**src/rtl/reg_files_pkg.sv**
```systemverilog
// ---------------------------------------------------------------------------
// reg_files_pkg
// Shared constants and types for the 16-entry ARM-style register file.
//   REG_W  : data width of every register and of the PC
//   REG_N  : architectural register count (R0-R15, R15 has no storage)
//   LR_IDX : link register number (R14), target of branch-and-link
//   PC_IDX : program counter number (R15), reads return the live PC
// ---------------------------------------------------------------------------
package reg_files_pkg;

  localparam int REG_W = 32;
  localparam int REG_N = 16;

  localparam logic [3:0] LR_IDX = 4'd14;
  localparam logic [3:0] PC_IDX = 4'd15;

  typedef logic [REG_W-1:0] word_t;

  // Storage for R0-R14 only, packed so it can be passed as a single port.
  typedef logic [REG_N-2:0][REG_W-1:0] reg_bank_t;

endpackage : reg_files_pkg

```
**src/rtl/reg_files_rf_read_mux.sv**
```systemverilog
// ---------------------------------------------------------------------------
// rf_read_mux
// Purely combinational 16:1 read multiplexer for one register-file read port.
// Addresses 0-14 select the stored registers; address 15 returns the PC.
// Ports:
//   i_regs : stored contents of R0-R14
//   i_addr : 4-bit register number
//   i_pc   : live program counter, the value of R15
//   o_data : selected read data
// ---------------------------------------------------------------------------
module rf_read_mux
  import reg_files_pkg::*;
(
  input  reg_bank_t   i_regs,
  input  logic [3:0]  i_addr,
  input  word_t       i_pc,
  output word_t       o_data
);

  // R15 is the default; a match on any stored register overrides it. The
  // explicit compare loop keeps the 4-bit address from ever indexing past
  // the 15 stored entries.
  always_comb begin
    o_data = i_pc;
    for (int i = 0; i < REG_N - 1; i++) begin
      if (i_addr == 4'(i)) begin
        o_data = i_regs[i];
      end
    end
  end

endmodule : rf_read_mux

```
**src/rtl/reg_files.sv**
```systemverilog
// ---------------------------------------------------------------------------
// reg_files
// Sixteen-entry, 32-bit general-purpose register file for the multi-cycle
// CPU datapath. Two combinational read ports, one synchronous write port and
// a dedicated link write that saves the PC into R14 for branch-and-link.
// R15 is not stored; reading it returns the PC input.
// Ports:
//   clk      : system clock, writes commit on the rising edge
//   Reset    : asynchronous active-low, clears R0-R14 and blocks writes
//   RegWrite : general write enable
//   RFin     : general write data
//   Ra, Rb   : read addresses for RFout1 / RFout2
//   Rw       : general write address (writes to R15 are discarded)
//   PC       : current program counter (R15 value and link data)
//   PCtoBL   : link enable, R14 <- PC
//   RFout1   : read data for Ra
//   RFout2   : read data for Rb
// ---------------------------------------------------------------------------
module reg_files
  import reg_files_pkg::*;
(
  input  logic         clk,
  input  logic         Reset,
  input  logic         RegWrite,
  input  logic [31:0]  RFin,
  input  logic [3:0]   Ra,
  input  logic [3:0]   Rb,
  input  logic [3:0]   Rw,
  input  logic [31:0]  PC,
  input  logic         PCtoBL,
  output logic [31:0]  RFout1,
  output logic [31:0]  RFout2
);

  reg_bank_t r_regs;

  // Write port. The link write is placed after the general write so that
  // when both target R14 in the same cycle the PC wins. Rw=15 never matches
  // a stored entry, so those writes drop out naturally.
  always_ff @(posedge clk or negedge Reset) begin
    if (!Reset) begin
      r_regs <= '0;
    end else begin
      for (int i = 0; i < REG_N - 1; i++) begin
        if (RegWrite && (Rw == 4'(i))) begin
          r_regs[i] <= RFin;
        end
      end
      if (PCtoBL) begin
        r_regs[LR_IDX] <= PC;
      end
    end
  end

  rf_read_mux u_read_a (
    .i_regs (r_regs),
    .i_addr (Ra),
    .i_pc   (PC),
    .o_data (RFout1)
  );

  rf_read_mux u_read_b (
    .i_regs (r_regs),
    .i_addr (Rb),
    .i_pc   (PC),
    .o_data (RFout2)
  );

endmodule : reg_files

```
**config.mk**
```make
export PLATFORM = asap7
export DESIGN_NAME = reg_files
export DESIGN_NICKNAME = d
export VERILOG_FILES = /design/src/rtl/reg_files_pkg.sv /design/src/rtl/reg_files_rf_read_mux.sv /design/src/rtl/reg_files.sv
export SDC_FILE = /design/constraint.sdc
export NUM_CORES = 1
export LEC_CHECK = 0
export ABC_CLOCK_PERIOD_IN_PS = 460
export BUFFER_PORTS_ARGS = -buffer_cell BUFx2_ASAP7_75t_R
export CAP_MARGIN = 20
export CORE_MARGIN = 1.2
export CORE_UTILIZATION = 63
export CORNER = TC
export DETAILED_ROUTE_END_ITERATION = 7
export PLACE_DENSITY = 0.93
export SETUP_SLACK_MARGIN = 2.0
export SYNTH_ARGS = -nofsm -noshare
export SYNTH_HDL_FRONTEND = slang
export SYNTH_HIERARCHICAL = 1
export SYNTH_MINIMUM_KEEP_SIZE = 0
export SYNTH_SLANG_ARGS = --single-unit
```
**constraint.sdc**
```tcl
# times in ps, capacitances in fF
create_clock -name clk -period 460 [get_ports clk]
set_input_delay 92 -clock clk [delete_from_list [all_inputs] [get_ports clk]]
set_output_delay 92 -clock clk [all_outputs]
set_load 5 [all_outputs]
```
## Yosys cells after proc, flatten, opt, wreduce, memory -nomap -nowiden

Cells that the tools add are included.

- Flip-flop bits (word level): 480
- Input port bits: 80
- Word-level logic and storage cells: 108
- Output and inout bits: 64

- Equality and inequality tests: 42
- Muxes and demuxes: 32
- Reduce and logical (&&, ||, !) cells: 19

Operator list:

| cell | count |
|---|---|
| 2-to-1 mux 32 bit | 32 |
| equality test 4 bit, second input constant | 21 |
| equality test 4 x 3 -> 1 bit, second input constant | 12 |
| equality test 4 x 2 -> 1 bit, second input constant | 6 |
| logical AND 1 bit | 15 |
| equality test 4 x 1 -> 1 bit, second input constant | 3 |
| zero test 4 bit | 3 |
| nonzero test 2 bit | 1 |

## Depth between registers and ports, before layout

Gate-level depths: netlist of run 1.

- Depth after elaboration: 16
- Gate-level depth with buffers: 9
- Depth with buffers taken out: 8

## Hierarchy

Netlist of run 1, hierarchy kept.

By module, submodules not included:

| module | cells an instance | sequential area each (um2) | times used | area each (um2) |
|---|---|---|---|---|
| reg_files | 2127 | 181.958 | 1 | 311.152 |
| rf_read_mux | 666 | 0.000 | 2 | 69.386 |

## Least setup slack after synthesis of run 1

OpenSTA, ideal clock, no wires.

- Path type: input port to output port
- Start point: in Ra[1]
- End point: out RFout1[10]
- Stages: 9
- Path slack: 1.8 ps
- Arrival time: 366.2 ps
- Required time: 368.0 ps
- Buffers on the path: 3
- Path through: BUFx6f -> BUFx6f -> OR4x2 -> BUFx6f -> OA211x2 -> OA21x2 -> OA21x2 -> OR4x1 -> AO32x1

- Longest elaborated chain between the ends: 16
- Elaborated cells on any way between the ends: 30
- Classes of those cells: eq/ne (14); mux (15); reduce/logical (1)

RTL lines:

| what | line | source |
|---|---|---|
| start, declared | reg_files.sv:26 | `input logic [3:0] Ra,` |
| zero test 4 bit | reg_files_rf_read_mux.sv:26 | `if (i_addr == 4'(i)) begin` |
| 2-to-1 mux 32 bit (14 in a row) | reg_files_rf_read_mux.sv:26 |  |
| 2-to-1 mux 32 bit * | reg_files_rf_read_mux.sv:26 |  |
| end, declared | reg_files.sv:31 | `output logic [31:0] RFout1,` |

Mark *: on every way between the ends. The rest lies on a longest branch, timed or not.

## Final worst setup path of run 1

- Start point: reg r_regs[4] in the netlist's numbering
- End point: out RFout2[4]

- Longest elaborated chain between the ends: 15

RTL lines:

| what | line | source |
|---|---|---|
| start, declared | reg_files.sv:35 | `reg_bank_t r_regs;` |
| start signal, assigned by index | reg_files.sv:46 | `r_regs[i] <= RFin;` |
| 2-to-1 mux 32 bit (15 in a row) | reg_files_rf_read_mux.sv:26 |  |
| end, declared | reg_files.sv:32 | `output logic [31:0] RFout2` |

Every way passes these cells.

==> impl_metrics.ini, run 1 <==
[critical_path]
regToRegStartpoint = r_regs[26]
cp_max_fo = 2
rrSetupSlack_ps = 302
rr_endpoint = r_regs[26]
crit_end = RFout2[4]
cp.required_ps = 368
cp-startpoint = r_regs[4]
reg2regPathDepth = 4
cp.arrival_ps = 432
path_class = register to output port
startpoint_type = register
crit_path_end_kind = output port

[drt]
drc = 0
dr_wl_m4_um = 3010
drt_iter0_markers = 1412
wire_per_inst_um = 2.98
routed_wirelength_um = 12800
wl_m3_um = 6120
drt-m2-wl_um = 3160
first_pass_iters = 4
vias = 38400
ant_nets = 0
viasPerCell = 8.91

[global_route]
grtUsageTotal_pct = 17.2
grt_overflow = 0
grt_max_degree = 85
grt_pass1_wl_um = 18900
grt_pass1_vias = 33100

[yosys]
ys_seq_elements = 480
synthCells = 3459
yosys_warnings = 34
ys_types = 31
synth_area_per_cell_um2 = 0.130
ys_seq_area_share_pct = 40.4
synth.cell_area_um2 = 450

[outcome]
violations = negative setup slack
status = complete, but fails checks

[die]
core.rowCount = 98
die_h_um = 29.1
die_width_um = 29.1
core_um2 = 706
die_area_um2 = 848
initial_core_util_pct = 63.7
io_pins = 144

[cts]
htreeDepth = 1
cts_max_path_buffers = 3
cts_num_sinks = 480
cts_buffers = 26
root_buffer = BUFx8
clk_pin_slew_ps = 21
clk_latency_ps = 101
cts_tree = done

[cells_and_area]
reg_top3 = r_regs (480)
largest_reg_flops = 480
top_register = r_regs
finalNetCount = 4125
final_common_cell = OA21x2
antenna_cells = 0
layout_common_cells = 492 x OA21x2, 489 x INVx1, 480 x DFFASRHQNx1, 480 x TIEHIx1, 476 x AO21x1
syn2layout_area_growth_pct = 12.2
layout-drive-gt1-share_pct = 32.5
instances_no_fill = 4310
num-fill-cells = 2857

[flow_run]
drv_cap = 0

[placement]
dp.cells = 4218
gp_congestion = 0.663
hpwl_um = 9190
port_buffers = 143

[sta]
tns_ps = -3172
layout_setup_ws_ps = -63.6
setup_viol_count_final = 64
drv_slew = 0
period_needed_ps = 524
max_freq_mhz = 1910
rsz0062_at_grt = true
max_slew_margin_pct = 30.9
hold_viol_final = 0
post-route-period-util_pct = 114
worst_pin_slew_ps = 221
hold_slack_ps = 15.8
skew_ps = 0

[pwr]
total_power_mw = 4.00
peakVddDrop_v = 0.00836
cellPowerDensity_mw_per_mm2 = 7920
leakagePower_nw = 378

[min_path]
hold_path_class = input port to asynchronous set/reset pin
-- metrics by stage --
stage / instance area (µm²) / utilization, % / setup slack, ps
finish: 505 / 71.5 / -63.6
floorplan: 472 / - / 2.41
CTS: 504 / 71.4 / -62.2
detailed placement: 485 / 68.8 / -65.8
global route: 505 / 71.5 / -72.8
global placement: 485 / 68.8 / -62.9
-- synth_stat cells --
cell / instances / area share, %
OR2x2: 44 / 0.86
OA211x2: 116 / 3.0
TIEHIx1: 1 / 0.0097
OR5x1: 67 / 1.7
NOR3x1: 2 / 0.071
AOI21x1: 2 / 0.052
NOR2x1: 261 / 5.1
AO21x2: 30 / 0.68
INVx1: 491 / 4.8
AO32x1: 108 / 2.8
NAND2x2: 1 / 0.032
AO222x2: 20 / 0.78
AND2x2: 62 / 1.2
AND5x1: 8 / 0.21
OA222x2: 40 / 1.6
AND4x1: 2 / 0.045
BUFx4f: 7 / 0.18
OA21x2: 492 / 11
BUFx6f: 54 / 1.7
OR3x1: 3 / 0.058
AO21x1: 476 / 9.3
BUFx3: 40 / 0.78
INVx2: 3 / 0.039
AO221x1: 108 / 3.5
AND3x1: 14 / 0.27
OR4x1: 44 / 1.0
NAND2x1: 246 / 4.8
AND4x2: 1 / 0.026
DFFASRHQNx1: 480 / 40
OR4x2: 5 / 0.13
BUFx2: 231 / 3.7
-- final cells by class --
type | count | area [µm²] | share of cell area [%]
tap | 246 | 7.17 | 1.42
clock buffer | 36 | 9.58 | 1.90
multi-input combinational | 2152 | 218 | 43.2
inverter | 494 | 21.7 | 4.30
sequential | 480 | 182 | 36.1
timing repair buffer | 411 | 43.6 | 8.64
clock inverter | 11 | 1.59 | 0.315
tie | 480 | 21.0 | 4.16
-- kinds of logic after synthesis --
| group | share of synthesized area, % |
|---|---|
| buffers and inverters | 11.3 |
| other | 0.00972 |
| flip-flops | 40.4 |
| AND/OR/NAND/NOR | 15.5 |
| AO/OA/AOI/OAI | 32.8 |
-- report_power, final --
group	switching (mW)	internal (mW)	leakage, nW
logic	0.680	0.714	273
clock network	0.458	0.452	16.5
registers	0.217	1.47	88.3
total	1.36	2.64	378
-- worst max-delay path: stages, from the launching register on --
cell and delay (ps):
DFFASRHQNx1 65, INVx1 17, OR5x1 46, OA21x2 19, OA211x2 36, OA21x2 25, OA21x2 26, OR4x1 36
AO32x2 38, BUFx6f 21
-- worst min path at each step --
stage | start | to | slack [ps] | cells past startpoint
after floorplan | r_regs[151] | r_regs[151] | 69 | 2
after global placement | r_regs[434] | r_regs[434] | 70 | 2
after detailed placement | r_regs[264] | r_regs[264] | 70 | 2
after CTS | Reset | r_regs[424] | 16 | 2
after global routing | Reset | r_regs[354] | 12 | 2
final | Reset | r_regs[354] | 16 | 2
-- layer usage --
layer | track usage [%] | up-vias | part of all wire [%]
M2 | 38.0 | 19500 | 25
M6 | 0 | 0 | 0.29
M3 | 35.1 | 5402 | 48
M1 | - | 12700 | -
M5 | 3.49 | 36 | 3.9
M4 | 8.11 | 738 | 23
M7 | 0 | - | 0
-- what timing repair did --
item,in CTS,in global routing
setup buffers,31,10
hold buffers,1,0
pin swaps,330,31
endpoints found under the setup margin,64,64
hold endpoints to repair,1,0
cloned,3,0
gates resized for setup,172,0
Power figures use the tool's default switching activity.
==> run 2: changes to the inputs <==
--- a/config.mk
+++ b/config.mk
@@ -5,14 +5,14 @@
 export SDC_FILE = /design/constraint.sdc
 export NUM_CORES = 1
 export LEC_CHECK = 0
-export ABC_CLOCK_PERIOD_IN_PS = 460
+export ABC_CLOCK_PERIOD_IN_PS = 520
 export BUFFER_PORTS_ARGS = -buffer_cell BUFx2_ASAP7_75t_R
 export CAP_MARGIN = 20
 export CORE_MARGIN = 1.2
-export CORE_UTILIZATION = 63
+export CORE_UTILIZATION = 50
 export CORNER = TC
 export DETAILED_ROUTE_END_ITERATION = 7
-export PLACE_DENSITY = 0.93
+export PLACE_DENSITY = 0.79
 export SETUP_SLACK_MARGIN = 2.0
 export SYNTH_ARGS = -nofsm -noshare
 export SYNTH_HDL_FRONTEND = slang
==> constraint.sdc (replaced) <==
# times in ps, capacitances in fF
create_clock -name clk -period 520 [get_ports clk]
set_input_delay 104 -clock clk [delete_from_list [all_inputs] [get_ports clk]]
set_output_delay 104 -clock clk [all_outputs]
set_load 5 [all_outputs]
==> impl_metrics.ini, run 2 (synthesized netlist as in run 1, its figures left out) <==
[sta]
post-route-period-util_pct = 104
layout_setup_ws_ps = -18.6
hold_viol_final = 0
rsz0062_at_grt = true
max_freq_mhz = 1860
worst_pin_slew_ps = 257
period_needed_ps = 539
skew_ps = 0
setup_viol_count_final = 35
tns_ps = -184
drv_slew = 0
max_slew_margin_pct = 19.7

[critical_path]
crit_path_end_kind = output port
cp_slowest_cell = DFFASRHQNx1
cp_max_fo = 2
path_class = register to output port
cp.arrival_ps = 435
crit_family = compound AO/OA/AOI/OAI gates
cpPeakStageDelay_ps = 60
cp.required_ps = 416
startpoint_type = register
critPathBufInv = 2
cp_common_cell = OA21x2
crit_chain = INVx1, OR5x1, OA21x2, OA211x2, OA21x2, OA21x2, OR4x1, AO32x1, BUFx3

[cells_and_area]
syn2layout_area_growth_pct = 12.2
fin_util_pct = 56.8
layout-drive-gt1-share_pct = 31.6
reg_top3 = r_regs (480)
largest_reg_flops = 480
final_common_cell = OA21x2
top_register = r_regs
multi_input_area_um2 = 218
finalNetCount = 4135
antenna_cells = 0
area.sequential_um2 = 182
num-fill-cells = 4480
final_area_um2 = 505
layout_common_cells = 492 x OA21x2, 490 x INVx1, 480 x DFFASRHQNx1, 480 x TIEHIx1, 476 x AO21x1
instances_no_fill = 4350

[cts]
holdBufCountCts = 0
cts_max_path_buffers = 3
clk_latency_ps = 98
clk_pin_slew_ps = 18
root_buffer = BUFx8
htreeDepth = 1
cts_tree = done
cts_buffers = 26
cts_num_sinks = 480

[drt]
ant_nets = 0
wire_per_inst_um = 3.11
drt_iter0_markers = 1490
first_pass_iters = 6
vias = 37900
viasPerCell = 8.71
routed_wirelength_um = 13500
drc = 0

[min_path]
hold_path_class = input port to asynchronous set/reset pin

[global_route]
grt_max_degree = 87
grtUsageTotal_pct = 14.8
grt_overflow = 0
grt_pass1_vias = 32500
grt_pass1_wl_um = 19400

[outcome]
status = complete, but fails checks
violations = negative setup slack

[pwr]
cellPowerDensity_mw_per_mm2 = 6960
leakagePower_nw = 375
peakVddDrop_v = 0.00385

[die]
die_h_um = 32.4
initial_core_util_pct = 50.6
core.rowCount = 110
io_pins = 144
core_um2 = 889
die_area_mm2 = 0.00105
die_width_um = 32.4

[placement]
dp.cells = 4247
port_buffers = 143
placed_cell_area_um2 = 485
hpwl_um = 9560
gp_congestion = 0.641

[flow_run]
drv_cap = 0
==> run 2: changes by cell type in the layout (fill, tap and decap cells not counted), sizes merged <==
cell,change
BUF,+14
INV,-4
==> run 2: layer usage <==
layer  vias up  routed length, µm  global-route usage (%)
M2       20100               3750                    32.3
M4         650               2500                    5.40
M6           4                 51                   0.106
M3        4346               6600                    31.0
M7           -                 20                   0.191
M5          45                598                    3.68
M1       12700                  -                       -
==> run 2: repair_timing <==
action | 4_1_cts | 5_1_grt
setup buffers | 28 | 20
resized for setup | 84 | 35
pin swaps | 259 | 78
cloned | 5 | 3
endpoints found under the setup margin | 64 | 64
==> run 2: worst paths after layout <==
kind                              from  slack (ps)  cells past startpoint     endpoint
setup / recovery            r_regs[18]         -19                      9   RFout1[18]
setup reg to reg           r_regs[450]         360                      3  r_regs[450]
hold reg to reg            r_regs[148]          70                      2  r_regs[148]
hold / removal                   Reset           6                      1  r_regs[418]
min in group clk              RFin[19]          46                      2  r_regs[211]
max in group asynchronous        Reset         322                      2   r_regs[30]
==> run 2: stage by stage <==
step	setup slack, ps	hold slack (ps)	total power, mW
floorplan	37.8	68.7	2.43
global placement	-20.8	70.1	2.62
detailed placement	-23.6	70.1	2.64
CTS	-12.7	13.8	3.47
global route	-24.6	6.50	3.60
finish	-18.6	5.81	3.52
==> run 2: worst reg2reg max path: stages, from the launching register on <==
cell         delay (ps)
DFFASRHQNx1          71
NAND2x1              14
OA211x2              44
AO21x2               27
==> run 2: area by class of cell <==
cell class	instances	share of cell area (%)
clock buffers	40	2.05
clock inverters	7	0.214
inverters	494	4.29
multi-input cells	2152	43.1
flip-flops and latches	480	36.0
well taps	276	1.59
tie cells	480	4.16
repair buffers	421	8.58
==> run 2: power by group <==
part	internal, mW	leakage (nW)	switching, mW
sequential	1.30	88.3	0.185
clock	0.422	16.8	0.399
combinational	0.616	270	0.589
total	2.34	375	1.17
==> run 3: changes to the inputs <==
--- a/config.mk
+++ b/config.mk
@@ -8,7 +8,6 @@
 export ABC_CLOCK_PERIOD_IN_PS = 520
 export BUFFER_PORTS_ARGS = -buffer_cell BUFx2_ASAP7_75t_R
 export CAP_MARGIN = 20
-export CORE_MARGIN = 1.2
 export CORE_UTILIZATION = 50
 export CORNER = TC
 export DETAILED_ROUTE_END_ITERATION = 7
==> impl_metrics.ini, run 3 (synthesized netlist as in run 1, its figures left out) <==
[outcome]
status = complete, but fails checks
violations = max-slew violations, negative setup slack

[drt]
vias = 37500
drt_iter0_markers = 1365
ant_nets = 0
viasPerCell = 8.66
routed_wirelength_um = 13200
wire_per_inst_um = 3.04
first_pass_iters = 7
drc = 0

[sta]
setup_viol_count_final = 42
max_slew_margin_pct = -8.09
drv_slew = 44
layout_setup_ws_ps = -14.7
rsz0062_at_grt = true
hold_viol_final = 0
post-route-period-util_pct = 103
skew_ps = 0
max_freq_mhz = 1870
period_needed_ps = 535
worst_pin_slew_ps = 346
hold_slack_ps = 1.80

[die]
io_pins = 144
die_width_um = 32.0
initial_core_util_pct = 50.5
core.rowCount = 110
core_um2 = 890
die_h_um = 32.0
die_area_mm2 = 0.00102

[critical_path]
cp_common_cell = OA21x2
startpoint_type = register
crit_family = compound AO/OA/AOI/OAI gates
cp.required_ps = 416
cpPeakStageDelay_ps = 64
crit_path_end_kind = output port
critPathBufInv = 2
crit_chain = INVx1, OR5x1, OA21x2, OA211x2, OA21x2, OA21x2, OR4x1, AO32x1, BUFx3
path_class = register to output port
cp_slowest_cell = DFFASRHQNx1
rrSetupSlack_ps = 361
cp_max_fo = 2
cp.arrival_ps = 431

[cts]
cts_num_sinks = 480
cts_max_path_buffers = 3
clk_pin_slew_ps = 19
root_buffer = BUFx8
clk_latency_ps = 102
htreeDepth = 1
cts_buffers = 26
cts_tree = done

[cells_and_area]
num-fill-cells = 4409
layout_common_cells = 492 x OA21x2, 489 x INVx1, 480 x DFFASRHQNx1, 480 x TIEHIx1, 476 x AO21x1
top_register = r_regs
largest_reg_flops = 480
multi_input_area_um2 = 218
layout-drive-gt1-share_pct = 31.4
area.sequential_um2 = 182
antenna_cells = 0
syn2layout_area_growth_pct = 11.7
finalNetCount = 4116
reg_top3 = r_regs (480)
final_common_cell = OA21x2
final_area_um2 = 502
instances_no_fill = 4332

[global_route]
grtUsagem2_pct = 32.8
grt_pass1_vias = 32200
busiest_layer = M2
grt_max_degree = 96
m4_usage_pct = 5.65
grtUsagem3_pct = 30.5
grt_pass1_wl_um = 19000
grtUsageTotal_pct = 14.8
grt_overflow = 0

[pwr]
seqPwrFrac_pct = 42.7
leakagePower_nw = 370
netSwitchingFraction_pct = 33.6
power.switching_mw = 1.17
pwr-share-comb_pct = 34.4
p_int_mw = 2.32
clockPowerShare_pct = 22.9
cellPowerDensity_mw_per_mm2 = 6940
peakVddDrop_v = 0.00328

[placement]
dp.cells = 4234
hpwl_um = 9380
gp_congestion = 0.640
placed_cell_area_um2 = 484
port_buffers = 143
dpl_worst_slack_ps = -17.6

[min_path]
hold_path_class = input port to asynchronous set/reset pin

[flow_run]
drv_cap = 0
==> run 3: cell count changes in the layout (fill, tap and decap cells not counted), sizes merged <==
cell,change
INV,+4
BUF,-23
CKINVDC,+1
==> run 3: layer usage <==
metal,vias to the layer above,wire [µm]
M1,12700,-
M2,20100,3720
M3,4177,6410
M4,554,2520
M5,18,518
M6,0,21
M7,-,0
==> run 3: path summary, 6_finish.rpt <==
kind / start / endpoint / depth (start not counted)
setup / recovery: r_regs[20] / RFout1[20] / 9
hold / removal: Reset / r_regs[217] / 1
setup reg to reg: r_regs[9] / r_regs[9] / 4
hold reg to reg: r_regs[90] / r_regs[90] / 2
max in group asynchronous: Reset / r_regs[102] / 2
min in group clk: RFin[1] / r_regs[1] / 2
==> run 3: cell type report <==
type | instances | share of cell area [%]
Timing Repair Buffer | 402 | 8.09
Inverter | 494 | 4.32
Tie cell | 480 | 4.18
Sequential cell | 480 | 36.2
Multi-Input combinational cell | 2152 | 43.4
Tap cell | 276 | 1.60
Clock buffer | 36 | 1.91
Clock inverter | 12 | 0.337
==> run 3: per-stage QoR <==
step                      setup TNS, ps  util [%]  power, mW
after floorplan                       0         -       2.43
after global placement             -694      54.4       2.62
after detailed placement           -783      54.4       2.64
after CTS                          -212      56.2       3.45
after global routing               -591      56.4       3.57
final                              -219      56.4       3.49
==> run 3: what timing repair did <==
action	in CTS	in global routing
pin swaps	221	101
setup buffers	26	17
gates cloned	6	1
setup endpoints to repair	64	64
resized for setup	81	26
hold buffers	0	0
==> run 3: worst register-to-register path, stage by stage, from the launching register on <==
cell,delay [ps]
DFFASRHQNx1,64
BUFx3,24
BUFx3,17
NAND2x1,12
OA21x2,26
==> run 3: power by group through the flow <==
stage / Combinational [mW] / Sequential [mW] / Clock [mW]
floorplan: 0.944 / 1.49 / 0
global placement: 1.11 / 1.51 / 0
detailed placement: 1.13 / 1.51 / 0
CTS: 1.16 / 1.49 / 0.798
global route: 1.24 / 1.50 / 0.825
finish: 1.20 / 1.49 / 0.800
